--- src/rtl/fulladder_bist_pkg.sv ---
// Shared types, constants and golden model for the full-adder built-in self test.
package fulladder_bist_pkg;

  localparam int unsigned NUM_VECTORS = 8;
  localparam int unsigned VEC_W       = 3;

  typedef enum logic [1:0] {
    IDLE,
    DRIVE,
    SAMPLE,
    DONE
  } state_t;

  // Returns {cout, sum} for a vector ordered {a, b, cin}.
  function automatic logic [1:0] golden(input logic [VEC_W-1:0] v);
    logic s;
    logic c;
    s = ^v;
    c = (v[2] & v[1]) | (v[2] & v[0]) | (v[1] & v[0]);
    return {c, s};
  endfunction

endpackage

--- src/rtl/fulladder_golden.sv ---
// Combinational expected sum/carry for one {a, b, cin} vector.
module fulladder_golden
  import fulladder_bist_pkg::*;
(
  input  logic [VEC_W-1:0] vec,
  output logic             exp_sum,
  output logic             exp_cout
);

  assign {exp_cout, exp_sum} = golden(vec);

endmodule

--- src/rtl/fulladder_bist.sv ---
// BIST controller: walks a full adder through all 8 input vectors and checks each result.
// Optional per-vector fail_mask output enabled by defining FULLADDER_BIST_FAIL_MASK_EN.
module fulladder_bist
  import fulladder_bist_pkg::*;
#(
  parameter int unsigned SETTLE_CYCLES = 1,
  parameter int unsigned ERR_W         = 4
) (
  input  logic             clk,
  input  logic             rst,
  input  logic             start,
  output logic             a,
  output logic             b,
  output logic             cin,
  input  logic             sum,
  input  logic             cout,
  output logic             busy,
  output logic             done,
  output logic             pass,
  output logic [ERR_W-1:0] err_count,
  output logic [VEC_W-1:0] first_fail_vec
`ifdef FULLADDER_BIST_FAIL_MASK_EN
  ,
  output logic [NUM_VECTORS-1:0] fail_mask
`endif
);

  localparam int unsigned CNT_W = (SETTLE_CYCLES > 1) ? $clog2(SETTLE_CYCLES) : 1;

  state_t           state_q;
  state_t           state_d;
  logic [VEC_W-1:0] vec_q;
  logic [CNT_W-1:0] cnt_q;
  logic             seen_fail_q;
  logic             exp_sum;
  logic             exp_cout;
  logic             mismatch;
  logic             settled;
  logic             last_vec;
  logic             launch;
  logic [ERR_W-1:0] err_next;

  fulladder_golden u_golden (
    .vec      (vec_q),
    .exp_sum  (exp_sum),
    .exp_cout (exp_cout)
  );

  // Stimulus comes straight from the vector register, so it is registered by construction.
  assign a   = vec_q[2];
  assign b   = vec_q[1];
  assign cin = vec_q[0];

  assign mismatch = (sum != exp_sum) || (cout != exp_cout);
  assign settled  = (cnt_q == CNT_W'(SETTLE_CYCLES - 1));
  assign last_vec = (vec_q == VEC_W'(NUM_VECTORS - 1));

  always_ff @(posedge clk) begin
    if (rst) state_q <= IDLE;
    else     state_q <= state_d;
  end

  always_comb begin
    state_d = state_q;
    unique case (state_q)
      IDLE:    if (start) state_d = DRIVE;
      DRIVE:   if (settled) state_d = SAMPLE;
      SAMPLE:  state_d = last_vec ? DONE : DRIVE;
      DONE:    if (start) state_d = DRIVE;
      default: state_d = IDLE;
    endcase
  end

  always_comb begin
    launch   = start && ((state_q == IDLE) || (state_q == DONE));
    err_next = err_count;
    if (mismatch && (err_count != '1)) err_next = err_count + ERR_W'(1);
  end

  always_ff @(posedge clk) begin
    if (rst) begin
      vec_q          <= '0;
      cnt_q          <= '0;
      seen_fail_q    <= 1'b0;
      busy           <= 1'b0;
      done           <= 1'b0;
      pass           <= 1'b0;
      err_count      <= '0;
      first_fail_vec <= '0;
`ifdef FULLADDER_BIST_FAIL_MASK_EN
      fail_mask      <= '0;
`endif
    end else if (launch) begin
      vec_q          <= '0;
      cnt_q          <= '0;
      seen_fail_q    <= 1'b0;
      busy           <= 1'b1;
      done           <= 1'b0;
      pass           <= 1'b0;
      err_count      <= '0;
      first_fail_vec <= '0;
`ifdef FULLADDER_BIST_FAIL_MASK_EN
      fail_mask      <= '0;
`endif
    end else if (state_q == DRIVE) begin
      cnt_q <= cnt_q + CNT_W'(1);
    end else if (state_q == SAMPLE) begin
      err_count <= err_next;
      if (mismatch) begin
        seen_fail_q <= 1'b1;
        if (!seen_fail_q) first_fail_vec <= vec_q;
`ifdef FULLADDER_BIST_FAIL_MASK_EN
        fail_mask[vec_q] <= 1'b1;
`endif
      end
      if (last_vec) begin
        busy <= 1'b0;
        done <= 1'b1;
        pass <= (err_next == '0);
      end else begin
        vec_q <= vec_q + VEC_W'(1);
        cnt_q <= '0;
      end
    end
  end

endmodule
--- config.mk ---
export PLATFORM = ihp-sg13g2
export DESIGN_NAME = fulladder_bist
export DESIGN_NICKNAME = d
export VERILOG_FILES = /design/src/rtl/fulladder_bist_pkg.sv /design/src/rtl/fulladder_golden.sv /design/src/rtl/fulladder_bist.sv
export SDC_FILE = /design/constraint.sdc
export NUM_CORES = 1
export LEC_CHECK = 0
export BUFFER_PORTS_ARGS = -buffer_cell sg13g2_buf_1
export CAP_MARGIN = 40
export CORE_AREA = 25 25 88 91
export DETAILED_ROUTE_END_ITERATION = 10
export DIE_AREA = 0 0 113 116
export GPL_ROUTABILITY_DRIVEN = 0
export GPL_TIMING_DRIVEN = 0
export PLACE_DENSITY = 0.65
export SYNTH_ARGS = -nofsm -noshare
export SYNTH_HDL_FRONTEND = slang
export SYNTH_SLANG_ARGS = --single-unit
export TNS_END_PERCENT = 20
--- constraint.sdc ---
create_clock -name clk -period 1.44 [get_ports clk]
set_input_delay 0.216 -clock clk [delete_from_list [all_inputs] [get_ports clk]]
set_output_delay 0.216 -clock clk [all_outputs]
set_load 0.05 [all_outputs]
==> results.yml, run 1 <==
cells_and_area:
  diodes: 0
  drive_gt1_frac: 0.0694
  finalNonFillerCells: 144
  layout_commonest_cell: "buf_1"
  final_core_util: 0.483
  most-common-layout-cells: "23 x buf_1, 17 x dfrbpq_1, 17 x tiehi"
  design.final.nets: 148
  area_delta_synth_final_pct: 22.5
critical_path:
  max_stage_delay_ns: 0.21
  criticalPathCategory: "flop to flop"
  cp_common_cell: "a221oi_1"
  worst_ep_required_time_ns: 1.49
  path_max_fanout: 8
  start_kind: "flop"
  cp.arrival_ns: 1.36
  endpoint_kind: "flop"
  crit_chain: "buf_8, buf_1, nand2b_1, o21ai_1, a221oi_1, buf_2, nand3_1, a221oi_1"
  cp_slowest_cell: "dfrbpq_1"
sta:
  clock.fmax_mhz: 764
  grt_setup_unrepaired: "false"
  min_period_ns: 1.31
  finalCritPeriodShare: 0.909
  max-slew-margin-rel: 0.875
  drv_fanout: 0
  setup_viol: 0
  slew_violations: 0
  clock_skew_ns: 0.00448
  hold_viol: 0
  tightest_slew_ns: 0.314
logic_synthesis:
  ys_ff_latch: 17
  yosysSeqAreaShare: 0.527
  ys_types: 24
  yosysWarnings: 1
  synth_area_leader_cell: "dfrbpq_1"
  syn_inst: 96
  synthTopCellsByArea: "dfrbpq_1 53%, a21oi_1 6.3%, nand2_1 5.1%"
  synth_top_area_share: 0.527
  synth_area_um2: 1580
  syn-mean-instance-area_um2: 16.5
grt:
  antenna_found_initial: 0
  overflow: 0
  grt_max_degree: 9
  grt_pass1_wl_um: 4660
  grt_use_metal2: 0.0893
  grt_pass1_vias: 769
  grt.busiest_layer: "Metal2"
  metal4_usage: 0
  grt_util_metal3: 0.0465
  track_usage: 0.0329
route:
  firstDrtPassIters: 4
  wl_per_cell_um: 19.6
  ant_nets: 0
  drc: 0
  drtIter0Drc: 45
  via_count: 769
  viasPerCell: 5.34
  routed_wl_um: 2820
floorplanning:
  io_pins: 18
  start_util: 0.394
  taps: 0
  core-area_um2: 4010
  die_height_um: 116
  std_cell_rows: 17
  dieArea_um2: 13100
  fp.dieW_um: 113
power_and_ir_drop:
  leakage_nw: 132
  power.density_nw_per_um2: 474
  ir_drop_uv: 2650
clocking:
  clk_latency_ns: 0.19
  cts_buffer_depth: 2
  clkTransAtPathRegs_ns: 0.06
  cts_buffers: 5
  hold_buffers: 0
  cts.sinks: 17
  cts_root_buf: "buf_2"
  htreeDepth: 2
  cts_tree: "done"
placed_design:
  hpwl_um: 2230
  dp_cells: 132
  io_buffers: 17
outcome:
  status: "completed"
hold_path:
  holdCritPathClass: "input pin to flop"
flow_run:
  cap_viol_max_count: 0
[per-layer routing]
metal / vias up / wire (um)
Metal1: 429 / -
Metal4: 0 / 66
Metal2: 326 / 1640
Metal5: - / 0
Metal3: 14 / 1120
[worst max-delay path: cells and delay by family (launching register included)]
family | cells | cell delay [ns]
DFF | 1 | 0.21
and+or+nand+nor | 2 | 0.20
AOI/OAI and AO/OA | 3 | 0.43
buffers and inverters | 3 | 0.34
[cell usage after synthesis]
| library cell | number |
|---|---|
| nand2b_1 | 8 |
| a21oi_1 | 11 |
| a221oi_1 | 5 |
| nand3b_1 | 2 |
| xnor2_1 | 2 |
| nand3_1 | 7 |
| nor4_1 | 1 |
| o21ai_1 | 3 |
| buf_1 | 1 |
| and2_2 | 1 |
| buf_8 | 1 |
| inv_1 | 6 |
| and4_2 | 1 |
| nor2_1 | 7 |
| nor3_1 | 4 |
| tiehi | 1 |
| nand2_1 | 11 |
| and4_1 | 1 |
| dfrbpq_1 | 17 |
| a21o_1 | 1 |
| xor2_1 | 1 |
| a22oi_1 | 1 |
| nor2b_1 | 2 |
| nand4_1 | 1 |
[kinds of logic after synthesis]
family                    Yosys count  synth area share
DFF                                17             0.527
buffers and inverters               8            0.0402
and+or+nand+nor                    46             0.259
other                               1           0.00459
AOI/OAI and AO/OA                  21             0.141
xor gates and xnor gates            3            0.0276
[where the power goes]
part | switching, mW | internal (mW)
Combinational | 0.0476 | 0.0264
Sequential | 0.00809 | 0.652
Clock | 0.108 | 0.0752
[layout make-up]
cell class	count	area [um^2]
multi-input combinational	70	677
fill	258	2070
tie	17	123
buffer	2	30.8
sequential	17	833
inverter	6	32.7
clock inverter	3	16.3
clock buffer	5	45.4
timing repair buffer	24	178
[stage by stage]
| step | TNS [ns] | instance area, um^2 | hold slack (ns) | power, mW | setup WS [ns] |
|---|---|---|---|---|---|
| finish | 0 | 1940 | 0.188 | 0.917 | 0.131 |
| global route | 0 | 1940 | 0.172 | 0.959 | 0.0129 |
| CTS | 0 | 1930 | 0.173 | 0.926 | 0.0849 |
| detailed placement | -0.0283 | 1840 | 0.281 | 0.742 | -0.0283 |
| global placement | 0 | 1820 | 0.277 | 0.739 | 0.168 |
| floorplan | 0 | 1700 | 0.269 | 0.721 | 0.141 |
[final timing paths]
path / startpoint / to / slack, ns / cells after the start
hold / removal: rst / state_q[0]$_SDFFE_PP0P_ / 0.19 / 2
hold reg to reg: pass$_SDFFE_PP0P_ / pass$_SDFFE_PP0P_ / 0.29 / 2
setup reg to reg: vec_q[2]$_SDFFE_PP0P_ / err_count[2]$_SDFFE_PP0P_ / 0.13 / 8
setup / recovery: vec_q[2]$_SDFFE_PP0P_ / err_count[2]$_SDFFE_PP0P_ / 0.13 / 8
[state kept, by name, summed over array words and instances, names as in the netlist]
| signal | cells |
|---|---|
| err_count | 4 |
| first_fail_vec | 3 |
| vec_q | 3 |
| state_q | 2 |
| busy | 1 |
| cnt_q | 1 |
| done | 1 |
| pass | 1 |
| seen_fail_q | 1 |
[timing repair]
item,CTS,global route
setup endpoints to repair,1,3
setup buffers,3,1
gates resized for setup,0,0
pin swaps,1,1
Note: power is estimated with default switching activity, not from simulation.
==> inputs of run 2 (changes only) <==
--- a/config.mk
+++ b/config.mk
@@ -5,7 +5,7 @@
 export SDC_FILE = /design/constraint.sdc
 export NUM_CORES = 1
 export LEC_CHECK = 0
-export BUFFER_PORTS_ARGS = -buffer_cell sg13g2_buf_1
+export BUFFER_PORTS_ARGS = -buffer_cell sg13g2_buf_2
 export CAP_MARGIN = 40
 export CORE_AREA = 25 25 88 91
 export DETAILED_ROUTE_END_ITERATION = 10
==> constraint.sdc (replaced) <==
create_clock -name clk -period 1.25 [get_ports clk]
set_input_delay 0.1875 -clock clk [delete_from_list [all_inputs] [get_ports clk]]
set_output_delay 0.1875 -clock clk [all_outputs]
set_load 0.05 [all_outputs]
==> results.yml, run 2 (synthesized netlist as in run 1, its figures left out) <==
clocking:
  clkTransAtPathRegs_ns: 0.05
  hold_buffers: 0
  cts_buffers: 5
  htreeDepth: 2
  cts_root_buf: "buf_2"
  cts_buffer_depth: 2
  clk_latency_ns: 0.20
  cts_tree: "done"
  cts.sinks: 17
floorplanning:
  fp.dieW_um: 113
  die_height_um: 116
  taps: 0
  std_cell_rows: 17
  io_pins: 18
  dieArea_um2: 13100
  core-area_um2: 4010
  start_util: 0.394
cells_and_area:
  fill_cells: 241
  multi_input_area_um2: 686
  layout_commonest_cell: "buf_2"
  top_register: "err_count"
  area_delta_synth_final_pct: 32.0
  reg_top3: "err_count x4, first_fail_vec x3, vec_q x3"
  design.final.nets: 158
  register_area_um2: 838
  finalNonFillerCells: 154
  drive_gt1_frac: 0.221
  most-common-layout-cells: "24 x buf_2, 17 x tiehi, 14 x buf_1, 14 x dfrbpq_1"
  diodes: 0
  largest_reg_flops: 4
route:
  drtIter0Drc: 61
  firstDrtPassIters: 4
  wl_per_cell_um: 19.2
  via_count: 815
  ant_nets: 0
  viasPerCell: 5.29
  drc: 0
  routed_wl_um: 2950
critical_path:
  cp.arrival_ns: 1.25
  start_kind: "flop"
  endpoint_kind: "flop"
  path_max_fanout: 8
  worst_ep_required_time_ns: 1.33
  cp_slowest_cell: "dfrbpq_2"
  criticalPathCategory: "flop to flop"
  cp_top_family: "buffers and inverters"
  worst-path-buf-inv: 4
  max_stage_delay_ns: 0.20
  crit_chain: "buf_8, buf_8, nand2b_1, o21ai_1, buf_1, buf_1, a221oi_1, xnor2_1, nor2_1"
sta:
  slew_violations: 0
  max-slew-margin-rel: 0.876
  holdWs_ns: 0.125
  drv_fanout: 0
  clock_skew_ns: 0.00884
  hold_viol: 0
  setup_viol: 0
  tightest_slew_ns: 0.312
  grt_setup_unrepaired: "true"
  finalCritPeriodShare: 0.938
  clock.fmax_mhz: 853
  min_period_ns: 1.17
grt:
  overflow: 0
  grt_pass1_wl_um: 4590
  grt.busiest_layer: "Metal2"
  grt_pass1_vias: 766
  grt_max_degree: 9
  grt_util_metal3: 0.0451
  track_usage: 0.0324
  grt_use_metal2: 0.0890
  metal4_usage: 0
  antenna_found_initial: 0
flow_run:
  cap_viol_max_count: 0
hold_path:
  holdCritPathClass: "input pin to flop"
power_and_ir_drop:
  leakage_nw: 127
  power.density_nw_per_um2: 513
  ir_drop_uv: 4230
outcome:
  status: "completed"
placed_design:
  io_buffers: 17
  dp_cells: 132
  hpwl_um: 2150
==> run 2: layout make-up <==
| type | instances | area share |
|---|---|---|
| Sequential cell | 17 | 0.402 |
| Multi-Input combinational cell | 70 | 0.329 |
| Clock buffer | 5 | 0.0217 |
| Tie cell | 17 | 0.0591 |
| Inverter | 6 | 0.0157 |
| Timing Repair Buffer | 34 | 0.150 |
| Buffer | 2 | 0.0148 |
| Clock inverter | 3 | 0.00783 |
==> run 2: path summary, 6_finish.rpt <==
kind	startpoint	slack, ns	depth (start not counted)	end
max	vec_q[2]$_SDFFE_PP0P_	0.08	9	err_count[1]$_SDFFE_PP0P_
min	rst	0.13	2	state_q[0]$_SDFFE_PP0P_
max reg2reg	vec_q[2]$_SDFFE_PP0P_	0.08	9	err_count[1]$_SDFFE_PP0P_
min reg2reg	done$_SDFFE_PP0P_	0.29	2	done$_SDFFE_PP0P_
==> run 2: where the power goes <==
part	switching, mW	internal (mW)	total [mW]
clock	0.126	0.0866	0.213
combinational	0.0560	0.0398	0.0958
sequential	0.0107	0.752	0.763
total	0.193	0.878	1.07
==> run 2: per-stage QoR <==
stage	TNS [ns]	util	total power [mW]	instance area, um^2	setup slack, ns
finish	0	0.520	1.07	2090	0.0775
global route	-0.155	0.520	1.11	2090	-0.0510
CTS	0	0.495	1.07	1980	0.00491
detailed placement	-0.248	0.468	0.857	1880	-0.138
global placement	-0.00752	0.463	0.854	1860	-0.00752
floorplan	0	-	0.832	1700	0.0477
==> run 2: what timing repair did <==
item,CTS,global route
pin swaps,2,11
setup endpoints to repair,6,10
resized for setup,4,6
setup buffers,4,10
==> run 2: routing by layer <==
metal | up-vias | wire [um]
Metal1 | 449 | -
Metal3 | 18 | 1090
Metal5 | - | 0
Metal2 | 348 | 1790
Metal4 | 0 | 66
==> inputs of run 3 (changes only) <==
--- a/config.mk
+++ b/config.mk
@@ -5,6 +5,7 @@
 export SDC_FILE = /design/constraint.sdc
 export NUM_CORES = 1
 export LEC_CHECK = 0
+export ABC_AREA = 1
 export BUFFER_PORTS_ARGS = -buffer_cell sg13g2_buf_2
 export CAP_MARGIN = 40
 export CORE_AREA = 25 25 88 91
@@ -12,7 +13,7 @@
 export DIE_AREA = 0 0 113 116
 export GPL_ROUTABILITY_DRIVEN = 0
 export GPL_TIMING_DRIVEN = 0
-export PLACE_DENSITY = 0.65
+export PLACE_DENSITY = 0.66
 export SYNTH_ARGS = -nofsm -noshare
 export SYNTH_HDL_FRONTEND = slang
 export SYNTH_SLANG_ARGS = --single-unit
==> results.yml, run 3 <==
floorplanning:
  io_pins: 18
  dieArea_um2: 13100
  taps: 0
  die_height_um: 116
  core-area_um2: 4010
  start_util: 0.405
  fp.dieW_um: 113
  std_cell_rows: 17
clocking:
  cts_buffers: 5
  cts_buffer_depth: 2
  cts_root_buf: "buf_2"
  clk_latency_ns: 0.19
  clkTransAtPathRegs_ns: 0.06
  cts_tree: "done"
  cts.sinks: 17
  htreeDepth: 2
logic_synthesis:
  synth_area_leader_cell: "dfrbpq_1"
  syn-mean-instance-area_um2: 15.4
  synth_top_area_share: 0.513
  syn_inst: 105
  synthTopCellsByArea: "dfrbpq_1 51%, a21oi_1 8.9%, nand2_2 5.4%"
  synth-simple-area-share: 0.240
  synth_compound_area_frac: 0.138
  synth_mux_area_frac: 0
  ys.flop_type: "dfrbpq_1"
  yosysWarnings: 1
  synth_area_um2: 1620
  netlist_top_cells_count: "17 x dfrbpq_1, 16 x a21oi_1, 11 x inv_1, 11 x nand2_1, 8 x nand2_2"
  synthXorXnorAreaFrac: 0.0268
  synth_most_common_cell: "dfrbpq_1"
  ys_types: 20
  ys_ff_latch: 17
  synth_comb_area_leader: "simple AND/OR/NAND/NOR gates"
  yosysSeqAreaShare: 0.513
power_and_ir_drop:
  leakage_nw: 133
  ir_drop_uv: 8580
  power.density_nw_per_um2: 597
cells_and_area:
  drive_gt1_frac: 0.318
  final_core_util: 0.496
  design.final.nets: 152
  finalNonFillerCells: 148
  layout_commonest_cell: "buf_2"
  top_register: "err_count"
  area_delta_synth_final_pct: 22.6
  most-common-layout-cells: "23 x buf_2, 17 x tiehi, 16 x a21oi_1, 16 x dfrbpq_1, 14 x inv_1"
  largest_reg_flops: 4
  diodes: 0
  reg_top3: "err_count x4, first_fail_vec x3, vec_q x3"
  fill_cells: 252
sta:
  holdWs_ns: 0.133
  finalCritPeriodShare: 0.924
  grt_setup_unrepaired: "true"
  clock_skew_ns: 0.00408
  min_period_ns: 1.16
  max-slew-margin-rel: 0.924
  hold_viol: 0
  fin_ws_ns: 0.0945
  slew_violations: 0
  setup_tns_ns: 0
  setup_viol: 0
  drv_fanout: 0
  tightest_slew_ns: 0.191
  clock.fmax_mhz: 865
critical_path:
  r2r-end: "state_q[1]$_SDFFE_PP0P_"
  reg2reg_depth: 10
  path_max_fanout: 8
  cp.arrival_ns: 1.21
  rrSetupSlack_ns: 0.09
  start_kind: "flop"
  worst_ep_required_time_ns: 1.30
  criticalPathCategory: "flop to flop"
  worstReg2RegStart: "state_q[1]$_SDFFE_PP0P_"
  endpoint_kind: "flop"
outcome:
  status: "completed"
grt:
  overflow: 0
  antenna_found_initial: 0
  grt_max_degree: 9
  grt_pass1_wl_um: 4590
  grt_pass1_vias: 788
  track_usage: 0.0323
hold_path:
  min_from: "rst"
  holdPathStages: 2
  min_to: "busy$_SDFFE_PP0P_"
  holdCritPathClass: "input pin to flop"
route:
  wl_per_cell_um: 19.0
  routed_wl_um: 2810
  ant_nets: 0
  via_count: 750
  firstDrtPassIters: 4
  drtIter0Drc: 27
  viasPerCell: 5.07
  drc: 0
placed_design:
  dp_cells: 139
  place_ws_ns: -0.0209
  hpwl_um: 2240
  io_buffers: 17
flow_run:
  cap_viol_max_count: 0
run 3: changes by cell type after synthesis, moves of 5 or more:
cell | previous run | this run
nand2_2 | 0 | 8
nand2b_1 | 8 | 1
a21oi_1 | 11 | 16
a221oi_1 | 5 | 0
inv_1 | 6 | 11
run 3: cell type report:
cell class              count  area (um^2)  area share
flip-flops and latches     17          835       0.420
clock inverters             3         16.3     0.00821
clock buffers               5         45.4      0.0228
multi-input cells          69          657       0.330
repair buffers             19          187      0.0940
inverters                  17          111      0.0557
tie cells                  17          123      0.0620
plain buffers               1         14.5     0.00730
run 3: worst max-delay path by stage:
stage	startpoint	end	cells past startpoint
after floorplan	vec_q[0]$_SDFFE_PP0P_	pass$_SDFFE_PP0P_	12
after global placement	vec_q[1]$_SDFFE_PP0P_	pass$_SDFFE_PP0P_	12
after detailed placement	state_q[1]$_SDFFE_PP0P_	state_q[1]$_SDFFE_PP0P_	9
after CTS	state_q[1]$_SDFFE_PP0P_	state_q[1]$_SDFFE_PP0P_	10
after global routing	vec_q[1]$_SDFFE_PP0P_	pass$_SDFFE_PP0P_	12
final	state_q[1]$_SDFFE_PP0P_	state_q[1]$_SDFFE_PP0P_	10
run 3: cell families (layout without fill, tap and decap cells):
family / Yosys count / after routing
AO/OA/AOI/OAI: 24 / 24
XOR/XNOR: 3 / 3
buffers and inverters: 18 / 45
flip-flops: 17 / 17
AND/OR/NAND/NOR: 42 / 42
other: 1 / 17
run 3: report_power, final:
| group | total [mW] | switching, mW | internal [mW] |
|---|---|---|---|
| clock network | 0.210 | 0.124 | 0.0865 |
| logic | 0.181 | 0.121 | 0.0595 |
| registers | 0.795 | 0.0165 | 0.779 |
run 3: repair_timing:
action                                  CTS  global route
hold buffers                              0             0
endpoints found under the setup margin    9            15
resized for setup                         0             2
pin swaps                                 1             1
setup buffers                             1             0
cloned                                    0             0
run 3: through the flow:
| step | power, mW | cell area (um^2) |
|---|---|---|
| 3_5_place_dp | 0.978 | 1900 |
| 5_1_grt | 1.24 | 1990 |
| 6_report | 1.19 | 1990 |
| 2_1_floorplan | 0.931 | 1740 |
| 4_1_cts | 1.19 | 1980 |
| 3_3_place_gp | 0.972 | 1890 |
run 3: worst max-delay path, cell delays in order, from the launching register on:
cell	delay, ns
dfrbpq_1	0.20
inv_1	0.05
nor2_2	0.06
buf_4	0.10
buf_2	0.13
inv_2	0.06
and3_2	0.10
nor2_2	0.07
buf_8	0.10
inv_4	0.05
nor4_2	0.09
run 3: layer usage:
metal / vias up / routed length [um] / track usage
Metal1: 419 / - / -
Metal2: 319 / 1520 / 0.0784
Metal3: 12 / 1220 / 0.0532
Metal4: 0 / 61 / 0
Metal5: - / 0 / 0
